[src/rtl/asic_padcfg_pkg.sv]
// Shared types and constants for the pad configuration controller:
// sequencer states, register word addresses and pad safe values.
package asic_padcfg_pkg;

   typedef enum logic [1:0] {
      ST_SAFE  = 2'd0,
      ST_WAIT  = 2'd1,
      ST_APPLY = 2'd2,
      ST_RUN   = 2'd3
   } padcfg_state_e;

   localparam logic [7:0] ADDR_CTRL   = 8'h00;
   localparam logic [7:0] ADDR_STATUS = 8'h01;
   localparam logic [7:0] ADDR_DELAY  = 8'h02;
   localparam logic [7:0] SIDE_STRIDE = 8'h10;

   localparam logic [3:0] OFF_IE   = 4'h0;
   localparam logic [3:0] OFF_OEN  = 4'h1;
   localparam logic [3:0] OFF_TECH = 4'h2;
   localparam logic [3:0] OFF_CFG0 = 4'h4;

   localparam logic       SAFE_IE   = 1'b0;
   localparam logic       SAFE_OEN  = 1'b1;
   localparam logic [7:0] DELAY_RST = 8'h10;

endpackage

[src/rtl/asic_padcfg_side.sv]
// One padring side: shadow registers, live bit, safe/live output muxing
// and replication of the side-wide TECH word to every pad.
module asic_padcfg_side
   import asic_padcfg_pkg::*;
#(
   parameter int NGPIO = 9,
   parameter int CFGW  = 8,
   parameter int TECHW = 16,
   parameter int WW    = 16,
   parameter int DW    = 32
) (
   input  logic                   clk,
   input  logic                   rst_n,
   input  logic                   srst,
   input  logic                   wr_en,
   input  logic [3:0]             wr_off,
   input  logic [WW-1:0]          wr_data,
   input  logic                   go_live,
   input  logic [3:0]             rd_off,
   output logic [DW-1:0]          rd_data,
   output logic [NGPIO-1:0]       ie,
   output logic [NGPIO-1:0]       oen,
   output logic [NGPIO*CFGW-1:0]  cfg,
   output logic [NGPIO*TECHW-1:0] tech
);

   logic [NGPIO-1:0] ie_mask_r;
   logic [NGPIO-1:0] oen_mask_r;
   logic [TECHW-1:0] tech_r;
   logic [TECHW-1:0] tech_out_r;
   logic [CFGW-1:0]  cfg_r [NGPIO];
   logic             live_r;
   logic             live_next_s;

   // Shadow registers: only hard reset clears them, force_safe keeps them
   always_ff @(posedge clk or negedge rst_n) begin
      if (!rst_n) begin
         ie_mask_r  <= {NGPIO{SAFE_IE}};
         oen_mask_r <= {NGPIO{SAFE_OEN}};
         tech_r     <= {TECHW{1'b0}};
         for (int p = 0; p < NGPIO; p++) cfg_r[p] <= {CFGW{1'b0}};
      end else if (wr_en) begin
         case (wr_off)
            OFF_IE:   ie_mask_r  <= wr_data[NGPIO-1:0];
            OFF_OEN:  oen_mask_r <= wr_data[NGPIO-1:0];
            OFF_TECH: tech_r     <= wr_data[TECHW-1:0];
            default: begin
               for (int p = 0; p < NGPIO; p++) begin
                  if (wr_off == OFF_CFG0 + 4'(p)) cfg_r[p] <= wr_data[CFGW-1:0];
               end
            end
         endcase
      end
   end

   // Live bit: set by the sequencer's APPLY, cleared by force_safe
   always_comb begin
      if (srst) begin
         live_next_s = 1'b0;
      end else begin
         live_next_s = live_r | go_live;
      end
   end

   // Live bit register
   always_ff @(posedge clk or negedge rst_n) begin
      if (!rst_n) live_r <= 1'b0;
      else        live_r <= live_next_s;
   end

   // Registered pad outputs follow the next live value so APPLY shows on the following edge
   always_ff @(posedge clk or negedge rst_n) begin
      if (!rst_n) begin
         ie         <= {NGPIO{SAFE_IE}};
         oen        <= {NGPIO{SAFE_OEN}};
         tech_out_r <= {TECHW{1'b0}};
         cfg        <= {(NGPIO*CFGW){1'b0}};
      end else if (live_next_s) begin
         ie         <= ie_mask_r;
         oen        <= oen_mask_r;
         tech_out_r <= tech_r;
         for (int p = 0; p < NGPIO; p++) cfg[p*CFGW +: CFGW] <= cfg_r[p];
      end else begin
         ie         <= {NGPIO{SAFE_IE}};
         oen        <= {NGPIO{SAFE_OEN}};
         tech_out_r <= {TECHW{1'b0}};
         cfg        <= {(NGPIO*CFGW){1'b0}};
      end
   end

   assign tech = {NGPIO{tech_out_r}};

   // Shadow readback; offset 3 and offsets past the last pad read as zero
   always_comb begin
      rd_data = {DW{1'b0}};
      case (rd_off)
         OFF_IE:   rd_data[NGPIO-1:0] = ie_mask_r;
         OFF_OEN:  rd_data[NGPIO-1:0] = oen_mask_r;
         OFF_TECH: rd_data[TECHW-1:0] = tech_r;
         default: begin
            for (int p = 0; p < NGPIO; p++) begin
               rd_data[CFGW-1:0] = rd_data[CFGW-1:0] |
                  ((rd_off == OFF_CFG0 + 4'(p)) ? cfg_r[p] : {CFGW{1'b0}});
            end
         end
      endcase
   end

endmodule

[src/rtl/asic_padcfg_ctrl.sv]
// Pad configuration controller top: register bus decode, power-up
// sequencer (safe -> per-side staged enable) and registered read path.
module asic_padcfg_ctrl
   import asic_padcfg_pkg::*;
#(
   parameter int NSIDES = 4,
   parameter int NGPIO  = 9,
   parameter int CFGW   = 8,
   parameter int TECHW  = 16,
   parameter int AW     = 8,
   parameter int DW     = 32,
   parameter int DELAYW = 8
) (
   input  logic                          clk,
   input  logic                          nreset,
   input  logic                          reg_valid,
   input  logic                          reg_write,
   input  logic [AW-1:0]                 reg_addr,
   input  logic [DW-1:0]                 reg_wdata,
   output logic                          reg_ready,
   output logic                          reg_rvalid,
   output logic [DW-1:0]                 reg_rdata,
   output logic [NSIDES*NGPIO*CFGW-1:0]  pad_cfg,
   output logic [NSIDES*NGPIO-1:0]       pad_ie,
   output logic [NSIDES*NGPIO-1:0]       pad_oen,
   output logic [NSIDES*NGPIO*TECHW-1:0] pad_tech_cfg,
   output logic                          seq_done
);

   localparam int WW = (TECHW >= CFGW) ? ((TECHW >= NGPIO) ? TECHW : NGPIO)
                                       : ((CFGW >= NGPIO) ? CFGW : NGPIO);

   padcfg_state_e     state_r, state_next_s;
   logic [7:0]        idx_r, idx_next_s;
   logic [DELAYW-1:0] delay_r, cnt_r, cnt_next_s;
   logic              seq_done_r, done_next_s, apply_s;
   logic              wr_s, rd_s, start_s, force_s;
   logic [DW-1:0]     side_rd_s [NSIDES];
   logic [DW-1:0]     rdata_next_s;
   logic              unused_s;

   assign reg_ready = 1'b1;
   assign wr_s      = reg_valid & reg_write;
   assign rd_s      = reg_valid & ~reg_write;
   assign start_s   = wr_s & (reg_addr == AW'(ADDR_CTRL)) & reg_wdata[0];
   assign force_s   = wr_s & (reg_addr == AW'(ADDR_CTRL)) & reg_wdata[1];
   assign unused_s  = ^reg_wdata[DW-1:WW];
   assign seq_done  = seq_done_r;

   // Inter-side delay register
   always_ff @(posedge clk or negedge nreset) begin
      if (!nreset)                                    delay_r <= DELAYW'(DELAY_RST);
      else if (wr_s && reg_addr == AW'(ADDR_DELAY))   delay_r <= reg_wdata[DELAYW-1:0];
   end

   // Sequencer state register
   always_ff @(posedge clk or negedge nreset) begin
      if (!nreset) begin
         state_r    <= ST_SAFE;
         idx_r      <= 8'd0;
         cnt_r      <= {DELAYW{1'b0}};
         seq_done_r <= 1'b0;
      end else begin
         state_r    <= state_next_s;
         idx_r      <= idx_next_s;
         cnt_r      <= cnt_next_s;
         seq_done_r <= done_next_s;
      end
   end

   // Sequencer next state; force_safe overrides everything including start
   always_comb begin
      state_next_s = state_r;
      idx_next_s   = idx_r;
      cnt_next_s   = cnt_r;
      done_next_s  = seq_done_r;
      apply_s      = 1'b0;
      if (force_s) begin
         state_next_s = ST_SAFE;
         idx_next_s   = 8'd0;
         cnt_next_s   = {DELAYW{1'b0}};
         done_next_s  = 1'b0;
      end else begin
         case (state_r)
            ST_SAFE: begin
               if (start_s) begin
                  state_next_s = ST_WAIT;
                  idx_next_s   = 8'd0;
                  cnt_next_s   = delay_r;
               end else begin
                  state_next_s = ST_SAFE;
               end
            end
            ST_WAIT: begin
               if (cnt_r == {DELAYW{1'b0}}) state_next_s = ST_APPLY;
               else                         cnt_next_s   = cnt_r - DELAYW'(1);
            end
            ST_APPLY: begin
               apply_s = 1'b1;
               if (idx_r < 8'(NSIDES - 1)) begin
                  state_next_s = ST_WAIT;
                  idx_next_s   = idx_r + 8'd1;
                  cnt_next_s   = delay_r;
               end else begin
                  state_next_s = ST_RUN;
                  done_next_s  = 1'b1;
               end
            end
            ST_RUN:  state_next_s = ST_RUN;
            default: state_next_s = ST_SAFE;
         endcase
      end
   end

   for (genvar s = 0; s < NSIDES; s++) begin : g_side
      localparam logic [AW-1:0] BASE = AW'(SIDE_STRIDE) * AW'(s + 1);
      logic          hit_s;
      logic [DW-1:0] raw_rd_s;

      assign hit_s        = (reg_addr[AW-1:4] == BASE[AW-1:4]);
      assign side_rd_s[s] = hit_s ? raw_rd_s : {DW{1'b0}};

      asic_padcfg_side #(
         .NGPIO(NGPIO), .CFGW(CFGW), .TECHW(TECHW), .WW(WW), .DW(DW)
      ) u_side (
         .clk     (clk),
         .rst_n   (nreset),
         .srst    (force_s),
         .wr_en   (wr_s & hit_s),
         .wr_off  (reg_addr[3:0]),
         .wr_data (reg_wdata[WW-1:0]),
         .go_live (apply_s && (idx_r == 8'(s))),
         .rd_off  (reg_addr[3:0]),
         .rd_data (raw_rd_s),
         .ie      (pad_ie[s*NGPIO +: NGPIO]),
         .oen     (pad_oen[s*NGPIO +: NGPIO]),
         .cfg     (pad_cfg[s*NGPIO*CFGW +: NGPIO*CFGW]),
         .tech    (pad_tech_cfg[s*NGPIO*TECHW +: NGPIO*TECHW])
      );
   end

   // Read data select; CTRL is write-only pulses and reads as zero
   always_comb begin
      rdata_next_s = {DW{1'b0}};
      case (reg_addr)
         AW'(ADDR_STATUS): rdata_next_s[15:0]       = {idx_r, 6'b000000, state_r};
         AW'(ADDR_DELAY):  rdata_next_s[DELAYW-1:0] = delay_r;
         default: begin
            for (int s = 0; s < NSIDES; s++) rdata_next_s = rdata_next_s | side_rd_s[s];
         end
      endcase
   end

   // Registered read response; rdata holds between reads
   always_ff @(posedge clk or negedge nreset) begin
      if (!nreset) begin
         reg_rvalid <= 1'b0;
         reg_rdata  <= {DW{1'b0}};
      end else begin
         reg_rvalid <= rd_s;
         if (rd_s) reg_rdata <= rdata_next_s;
      end
   end

endmodule

[config.mk]
export PLATFORM = asap7
export DESIGN_NAME = asic_padcfg_ctrl
export DESIGN_NICKNAME = d
export VERILOG_FILES = /design/src/rtl/asic_padcfg_pkg.sv /design/src/rtl/asic_padcfg_side.sv /design/src/rtl/asic_padcfg_ctrl.sv
export SDC_FILE = /design/constraint.sdc
export NUM_CORES = 1
export LEC_CHECK = 0
export BUFFER_PORTS_ARGS = -buffer_cell BUFx2_ASAP7_75t_R
export CAP_MARGIN = 20
export CORE_MARGIN = 1.5
export CORE_UTILIZATION = 56
export CORNER = TC
export DETAILED_ROUTE_END_ITERATION = 10
export PLACE_DENSITY = 0.82
export SLEW_MARGIN = 40
export SYNTH_ARGS = -nofsm -noshare
export SYNTH_HDL_FRONTEND = slang
export SYNTH_SLANG_ARGS = --single-unit
[constraint.sdc]
# times in ps, capacitances in fF
create_clock -name clk -period 340 [get_ports clk]
set_input_delay 17 -clock clk [delete_from_list [all_inputs] [get_ports clk]]
set_output_delay 17 -clock clk [all_outputs]
set_load 1 [all_outputs]
==> flow_summary.toml, run 1 <==
[run_status]
status = "completed"

[sta]
fin_crit_ps = 337
finalSetupViolCount = 0
tightest_slew_ps = 188
max_freq_ghz = 2.96
max-slew-margin-rel_pct = 41.3
layout_setup_ws_ps = 2.63
fin_skew_ps = 13.0
hold_viol_final = 0
maxSlewViolCount = 0
fin_crit_sh_pct = 99.2
rsz0062_at_grt = "yes"

[finish]
drive_gt1_share_pct = 30.5
n_antenna_cell = 0
fin_nets = 5726
utilization_pct = 66.5
area_growth_syn_to_layout_pct = 17.3
n_fill_cell = 5504
fin_cells = 6022

[worst_setup_path]
r2r_setup_slack_ps = 3
cp-end-kind = "flip-flop"
r2r-end = "g_side[1].u_side.cfg[42]$_DFF_PN0_"
critPathKind = "flip-flop to flip-flop"
cp-start-kind = "flip-flop"
rr_worst_depth = 8
r2r_start = "idx_r[4]$_DFFE_PN0P_"
worstPathArrival_ps = 417
path_max_fanout = 15
cp.required_ps = 419

[clocking]
clkTransAtPathRegs_ps = 18
cts_buffer_depth = 3
numClockSinks = 896
clk_latency_ps = 111
cts-root-buf = "BUFx8"
cts_buffers = 47
cts_tree = "built"
cts_max_level = 2

[global_route]
grt_pass1_vias = 39300
grt_max_degree = 90
grt_usage_pct = 17.4
grt_first_pass_wirelength_um = 27300
overflow = 0

[place]
place_hpwl_um = 15500
portBuffers = 981
preCtsSetupSlack_ps = -5.27
routabilityCongestion = 0.668
dpl.cell_count = 5856

[drt]
wl_m2_um = 5370
drc_errors = 0
vias_per_cell = 7.71
finalWirelength_um = 19900
drt_iter0_markers = 1568
wl_m3_um = 9370
wl_per_cell_um = 3.30
ant_nets = 0
dr.pass1.iters = 4
top_layer = "M7"
vias = 46400
wl_m4_um = 4080

[floorplanning]
ios = 1015
die_w_um = 36.3
die_area_sq_mm = 0.00131
core.rowCount = 122
core_area_sq_mm = 0.00109
start_util_pct = 56.6
die_y_um = 36.3

[synthesis]
synth_area_leader_cell = "DFFASRHQNx1"
yosysTopAreaCellShare_pct = 54.8
synthTopCellsByArea = "DFFASRHQNx1 (55%), NOR2x1 (9.8%), BUFx2 (8.8%)"
synth_cells = 4269
yosys_warnings = 1
synthMostInstantiatedCell = "DFFASRHQNx1"
ys_types = 42
async_flop_share_pct = 100
syn_area_sq_um = 620
avgSynthCellArea_sq_um = 0.145
yosys-top-cells-count = "DFFASRHQNx1 (896), BUFx2 (747), NOR2x1 (694)"
ys.flop_type = "DFFASRHQNx1"
ys_seq_elements = 896
seq_area_frac_synth_pct = 54.8

[power]
p_leak_nw = 578
power.density_mw_per_mm2 = 11900
irDropWorstVdd_mv = 5.56

[worst_hold_path]
min_path_type = "input port to asynchronous set/reset pin"

[job]
drv_cap = 0
layer usage:
layer  up-vias  GRT usage (%)
M2       24600           37.6
M5          29           4.73
M1       14900              -
M4         985           9.12
M6          10          0.312
M7           -         0.0632
M3        5944           34.7
registers in the layout, indices dropped and copies added (netlist names):
register                  cells
delay_r                       8
g_side.u_side.ie             36
g_side.u_side.cfg           288
g_side.u_side.tech_r         64
reg_rdata                    16
g_side.u_side.tech_out_r     64
seq_done                      1
g_side.u_side.cfg_r         288
g_side.u_side.live_r          4
g_side.u_side.oen            36
g_side.u_side.oen_mask_r     36
state_r                       2
idx_r                         8
g_side.u_side.ie_mask_r      36
cnt_r                         8
reg_rvalid                    1
worst max-delay path, stage by stage (launching register included):
cell	delay, ps
DFFASRHQNx1	61
AND4x1	37
INVx1	13
OR4x1	44
OA21x2	29
OR2x6	31
BUFx12f	20
BUFx6f	39
NOR2x1	17
metrics by stage:
step | power, mW | hold slack (ps) | cell area, sq um | TNS [ps]
detailed placement | 6.54 | 34.6 | 701 | -36.3
global placement | 6.50 | 34.2 | 701 | -4.99
CTS | 8.66 | 1.07 | 726 | 0
global route | 8.91 | 2.15 | 727 | -27.2
floorplan | 5.54 | -9.67 | 659 | 0
finish | 8.67 | 4.56 | 727 | 0
cells by family (layout without fill, tap and decap cells):
logic type	Yosys count	in the layout	share of synthesized area, %
AND/OR/NAND/NOR	1207	1207	17.4
flip-flops	896	896	54.8
AO/OA/AOI/OAI	850	850	14.5
buffers and inverters	1314	1850	13.3
other	2	913	0.0141
how the worst max path moves through the flow:
stage | slack [ps] | depth (start not counted) | end | from
CTS | 6 | 8 | g_side[1].u_side.cfg[51]$_DFF_PN0_ | idx_r[7]$_DFFE_PN0P_
global route | -4 | 8 | g_side[1].u_side.cfg[42]$_DFF_PN0_ | idx_r[4]$_DFFE_PN0P_
finish | 3 | 8 | g_side[1].u_side.cfg[42]$_DFF_PN0_ | idx_r[4]$_DFFE_PN0P_
detailed placement | -5 | 8 | reg_rdata[6]$_DFFE_PN0P_ | reg_addr[0]
global placement | -5 | 8 | reg_rdata[6]$_DFFE_PN0P_ | reg_addr[0]
floorplan | 11 | 8 | g_side[0].u_side.tech_out_r[7]$_DFF_PN0_ | idx_r[2]$_DFFE_PN0P_
final cells by class:
class	count	area, sq um	share of cell area (%)
Inverter	522	23.1	3.18
Sequential cell	896	340	46.7
Clock inverter	17	2.01	0.277
Multi-Input combinational cell	2057	198	27.2
Clock buffer	66	17.2	2.36
Tap cell	306	8.92	1.23
Tie cell	913	39.9	5.49
Timing Repair Buffer	1245	98.5	13.5
placed cells by master (no fill, tap or decap), drive strengths merged, types with 32 or more instances in the layout:
| cell | Yosys | routed |
|---|---|---|
| AND3 | 82 | 82 |
| NAND2 | 155 | 155 |
| OR2 | 32 | 32 |
| OR4 | 35 | 35 |
| AO21 | 458 | 458 |
| AOI21 | 38 | 38 |
| OR3 | 62 | 62 |
| TIEHI | 1 | 897 |
| OA21 | 141 | 141 |
| DFFASRHQN | 896 | 896 |
| OA22 | 40 | 40 |
| NOR2 | 704 | 704 |
| BUF | 792 | 1311 |
| INV | 522 | 537 |
| AND2 | 106 | 106 |
power by group:
part | total, mW | internal, mW | switching [mW]
clock network | 2.18 | 1.08 | 1.10
logic | 2.90 | 1.26 | 1.64
registers | 3.59 | 3.34 | 0.252
total | 8.67 | 5.68 | 2.99
repair_timing:
item / 4_1_cts / 5_1_grt
endpoints found under the setup margin: 0 / 63
hold endpoints to repair: 1051 / 0
setup buffers: 0 / 2
hold buffers: 78 / 0
gates resized for setup: 0 / 9
(Power assumes the default switching activity.)
==> run 2: changes to the inputs <==
Settings changed: CORE_UTILIZATION 56 to 45, PLACE_DENSITY 0.82 to 0.69.
==> run 2 against run 1 <==
  * Non-clock buffer count shrank 3
  * Sequential share of layout area down 0.19 points
  * Clock power grew 5%
  * Critical path type unchanged
  * Critical endpoint is now g_side[3].u_side.tech_out_r[10]$_DFF_PN0_
  * Largest power group unchanged
==> flow_summary.toml, run 2 (synthesis results as in run 1) <==
[sta]
rsz0062_at_grt = "no"
max-slew-margin-rel_pct = 36.9
maxSlewViolCount = 0
fin_skew_ps = 14.4
fin_crit_sh_pct = 98.3
max_freq_ghz = 2.99
finalSetupViolCount = 0
fin_crit_ps = 334
tightest_slew_ps = 202
tns_ps = 0
hold_viol_final = 0

[worst_setup_path]
crit_path_max_incr_delay_ps = 61
cp-start-kind = "flip-flop"
critical_path.top_delay_family = "simple AND/OR/NAND/NOR gates"
worstPathArrival_ps = 414
crit_buf_inv = 2
worstPathCellList = "AND4x1, INVx1, OR4x1, OAI21x1, NAND2x2, BUFx10, NOR2x1"
cp.required_ps = 420
slowest_stage = "DFFASRHQNx1"
path_max_fanout = 37
critPathKind = "flip-flop to flip-flop"
cp-end-kind = "flip-flop"

[finish]
n_fill_cell = 7034
area_growth_syn_to_layout_pct = 17.8
layout_commonest_cell = "BUFx2"
final_cell_mix = "BUFx2 (1,070), TIEHIx1 (897), DFFASRHQNx1 (896), NOR2x1 (677), INVx1 (514)"
n_antenna_cell = 0
fin_cells = 6059
drive_gt1_share_pct = 30.8
reg_top3 = "g_side.u_side.cfg x288, g_side.u_side.cfg_r x288"
fin_nets = 5724

[clocking]
cts-root-buf = "BUFx8"
clk_latency_ps = 112
cts_tree = "built"
numClockSinks = 896
clkTransAtPathRegs_ps = 18
cts_buffer_depth = 3
cts_buffers = 48
cts_max_level = 2

[power]
power.density_mw_per_mm2 = 12000
finalPower_mw = 8.76
irDropWorstVdd_mv = 4.82
p_leak_nw = 581

[drt]
dr.pass1.iters = 5
vias = 46300
wl_m4_um = 3530
wl_m3_um = 9610
finalWirelength_um = 20700
wl_m2_um = 6500
drt_iter0_markers = 1448
vias_per_cell = 7.64
wl_per_cell_um = 3.41
ant_nets = 0
drc_errors = 0

[job]
drv_cap = 0

[floorplanning]
die_y_um = 40.1
ios = 1015
core.rowCount = 136
die_w_um = 40.1
core_area_sq_mm = 0.00136
start_util_pct = 45.5
die_area_sq_mm = 0.00161

[global_route]
grt_pass1_vias = 38800
grt_max_degree = 105
grt_first_pass_wirelength_um = 28100
grt_usage_pct = 14.7
overflow = 0

[worst_hold_path]
min_path_type = "input port to flip-flop"

[place]
dpl.cell_count = 5882
portBuffers = 981
place_hpwl_um = 16000
routabilityCongestion = 0.646

[run_status]
status = "completed"
run 2: cell types whose count changed in the layout (fill, tap and decap cells not counted), moves of 2 or more:
cell	delta
BUFx12	-2
BUFx2	+5
BUFx24	+3
INVx8	+2
BUFx6f	-23
INVx4	-4
NOR2x2	+17
BUFx16f	+4
BUFx12f	-4
BUFx10	+12
BUFx3	+10
NOR2x1	-17
run 2: worst reg2reg max path, delay by kind of cell, from the launching register on:
kind                   cells  stage delay, ps
buffers and inverters      2              65
AND/OR/NAND/NOR            4             155
flip-flops                 1              61
AO/OA/AOI/OAI              1              24
run 2: final cells by class:
cell class | count | area, sq um | area share (%)
tie | 913 | 39.9 | 5.47
clock inverter | 14 | 1.57 | 0.216
clock buffer | 74 | 18.8 | 2.58
inverter | 522 | 23.1 | 3.16
timing repair buffer | 1242 | 98.3 | 13.5
multi-input combinational | 2057 | 199 | 27.2
sequential | 896 | 340 | 46.5
tap | 341 | 9.94 | 1.36
run 2: worst paths after layout:
| path | startpoint | end | slack (ps) | cells after the start |
|---|---|---|---|---|
| setup reg to reg | idx_r[4]$_DFFE_PN0P_ | g_side[3].u_side.tech_out_r[10]$_DFF_PN0_ | 6 | 7 |
| setup / recovery | idx_r[4]$_DFFE_PN0P_ | g_side[3].u_side.tech_out_r[10]$_DFF_PN0_ | 6 | 7 |
| max in group asynchronous | nreset | g_side[1].u_side.cfg[10]$_DFF_PN0_ | 157 | 5 |
| min in group asynchronous | nreset | g_side[2].u_side.cfg_r[69]$_DFFE_PN0P_ | 16 | 4 |
| hold / removal | reg_wdata[14] | g_side[1].u_side.tech_r[14]$_DFFE_PN0P_ | 7 | 6 |
| hold reg to reg | g_side[0].u_side.cfg_r[49]$_DFFE_PN0P_ | g_side[0].u_side.cfg[17]$_DFF_PN0_ | 54 | 1 |
run 2: through the flow:
stage | hold slack [ps] | setup WS (ps) | instance area, sq um | util [%]
floorplan | -9.67 | 10.8 | 659 | -
global placement | 48.0 | 2.13 | 700 | 51.5
detailed placement | 48.6 | -0.952 | 700 | 51.5
CTS | 0.0537 | 9.52 | 727 | 53.4
global route | 1.06 | 0.0754 | 730 | 53.7
finish | 7.45 | 5.93 | 730 | 53.7
run 2: report_power, final:
| group | switching, mW | leakage, nW | internal, mW |
|---|---|---|---|
| clock | 1.12 | 30.6 | 1.17 |
| sequential | 0.266 | 169 | 3.34 |
| combinational | 1.62 | 381 | 1.25 |
run 2: timing repair:
item	CTS	global route
resized for setup	0	18
endpoints found under the hold margin	1000	4
hold buffers	81	2
setup buffers	0	0
setup endpoints to repair	0	31
run 2: layer usage:
metal / vias to the layer above / share of wire [%] / GRT usage (%)
M2: 25700 / 31 / 32.7
M1: 14900 / - / -
M7: - / 0 / 0
M6: 0 / 0.15 / 0.0985
M4: 848 / 17 / 7.09
M3: 4867 / 46 / 28.5
M5: 20 / 4.8 / 4.17
==> run 3: changes to the inputs <==
Settings changed: CTS_BUF_LIST set to BUFx8_ASAP7_75t_R.
Clock period 340 ps to 400 ps, I/O delays scaled along.
==> run 3 against run 2 <==
  * Flip-flop and latch count unchanged
  * Count of clock-buffer cells in the layout up 52
  * Non-clock buffer count down 83
  * Worst setup slack better by 24 ps
  * Final area down 0.56%
  * Clock skew down 5.6 ps
  * Hold slack better by 1.3 ps
  * Utilization down 0.30 points
  * Die area unchanged
  * Sequential power down 15%
  * Critical endpoint is now g_side[1].u_side.cfg[22]$_DFF_PN0_
  * Largest power group unchanged
  * Highest routed layer is now M7
==> flow_summary.toml, run 3 (synthesis results as in run 1) <==
[clocking]
cts_buffers = 104
clk_latency_ps = 107
cts_tree = "built"
numClockSinks = 896
clkTransAtPathRegs_ps = 16
cts-root-buf = "BUFx8"
post-cts-setup-buffers = 0
cts_buffer_depth = 3
cts_max_level = 3

[sta]
finalSetupViolCount = 0
fin_crit_sh_pct = 92.5
tns_ps = 0
max_freq_ghz = 2.70
hold_viol_final = 0
layout_setup_ws_ps = 29.9
fin_crit_ps = 370
max-slew-margin-rel_pct = 40.6
tightest_slew_ps = 190
maxSlewViolCount = 0
fin_skew_ps = 8.87
rsz0062_at_grt = "no"

[global_route]
overflow = 0
grt_max_degree = 108
grt_usage_pct = 14.7
grt_first_pass_wirelength_um = 28000
grt_pass1_vias = 39000

[place]
dpl.cell_count = 5809
placed_area_sq_um = 693
place_hpwl_um = 15700
portBuffers = 981
preCtsSetupSlack_ps = 34.8
routabilityCongestion = 0.633

[finish]
layout_commonest_cell = "BUFx2"
final_cell_mix = "BUFx2 (1,051), TIEHIx1 (897), DFFASRHQNx1 (896), NOR2x1 (694), INVx1 (547)"
drive_gt1_share_pct = 30.1
reg_top3 = "g_side.u_side.cfg x288, g_side.u_side.cfg_r x288"
area_growth_syn_to_layout_pct = 17.2
n_antenna_cell = 0
fin_area_sq_um = 726
fin_cells = 6068
utilization_pct = 53.4
fin_nets = 5697

[floorplanning]
die_area_sq_mm = 0.00161
core.rowCount = 136
die_y_um = 40.1
die_w_um = 40.1
core_area_sq_mm = 0.00136
start_util_pct = 45.5
ios = 1015

[drt]
vias = 46200
drt_iter0_markers = 1277
ant_nets = 0
drc_errors = 0
dr.pass1.iters = 5
wl_per_cell_um = 3.39
vias_per_cell = 7.62
finalWirelength_um = 20600

[worst_setup_path]
cp-start-kind = "flip-flop"
r2r_start = "idx_r[2]$_DFFE_PN0P_"
path_max_fanout = 12
r2r-end = "g_side[1].u_side.cfg[22]$_DFF_PN0_"
slowest_stage = "DFFASRHQNx1"
r2r_setup_slack_ps = 30
worstPathArrival_ps = 453
worstPathCellList = "AND4x1, INVx1, OR4x1, OA21x2, OR2x2, BUFx6f, BUFx3, NOR2x1"
cp-end-kind = "flip-flop"
rr_worst_depth = 8
crit_path_max_incr_delay_ps = 74
critPathKind = "flip-flop to flip-flop"
cp.required_ps = 483

[worst_hold_path]
hp-start = "reg_wdata[3]"
whs_path_depth = 3
min_path_type = "input port to flip-flop"
min_to = "g_side[2].u_side.cfg_r[19]$_DFFE_PN0P_"

[power]
power.density_mw_per_mm2 = 10400
irDropWorstVdd_mv = 3.85
p_leak_nw = 564

[job]
drv_cap = 0

[run_status]
status = "completed"
[run 3: stage by stage]
step                hold slack (ps)  total power [mW]
floorplan                     -6.67              4.71
global placement               29.3              5.49
detailed placement             29.4              5.51
CTS                           0.450              7.53
global route                   1.42              7.76
finish                         8.74              7.53
[run 3: cell type report]
type / instances / area, sq um
fill: 7197 / 634
sequential: 896 / 340
multi-input combinational: 2057 / 198
timing repair buffer: 1159 / 90.6
tie: 913 / 39.9
inverter: 522 / 23.1
clock buffer: 126 / 22.0
tap: 341 / 9.94
clock inverter: 54 / 2.93
[run 3: worst max-delay path: cells and delay by family (launching register included)]
family / cells / cell delay (ps)
buffers and inverters: 3 / 88
and+or+nand+nor: 4 / 141
AOI/OAI and AO/OA: 1 / 27
DFF: 1 / 74
[run 3: what timing repair did]
item	CTS	global route
hold buffers	68	4
hold endpoints to repair	829	17
gates resized for setup	0	0
[run 3: power by group]
part           internal, mW  switching, mW  leakage, nW
registers              2.85          0.225          169
clock network          1.09          0.959         32.5
logic                  1.04           1.37          362
total                  4.98           2.55          564
[run 3: per-layer routing]
metal	track usage [%]	part of all wire [%]	wire length (um)
M2	32.8	31	6490
M3	28.6	47	9610
M4	7.02	17	3540
M5	4.20	4.6	943
M6	0	0.019	4
M7	0	0.039	8
[run 3: worst max-delay path by stage]
stage,startpoint,end,depth (start not counted)
global route,idx_r[2]$_DFFE_PN0P_,g_side[1].u_side.cfg[22]$_DFF_PN0_,8
floorplan,idx_r[2]$_DFFE_PN0P_,g_side[0].u_side.tech_out_r[7]$_DFF_PN0_,8
finish,idx_r[2]$_DFFE_PN0P_,g_side[1].u_side.cfg[22]$_DFF_PN0_,8
CTS,idx_r[2]$_DFFE_PN0P_,g_side[1].u_side.cfg[22]$_DFF_PN0_,8
global placement,reg_addr[1],reg_rdata[4]$_DFFE_PN0P_,7
detailed placement,reg_addr[3],g_side[0].u_side.oen[4]$_DFF_PN1_,8
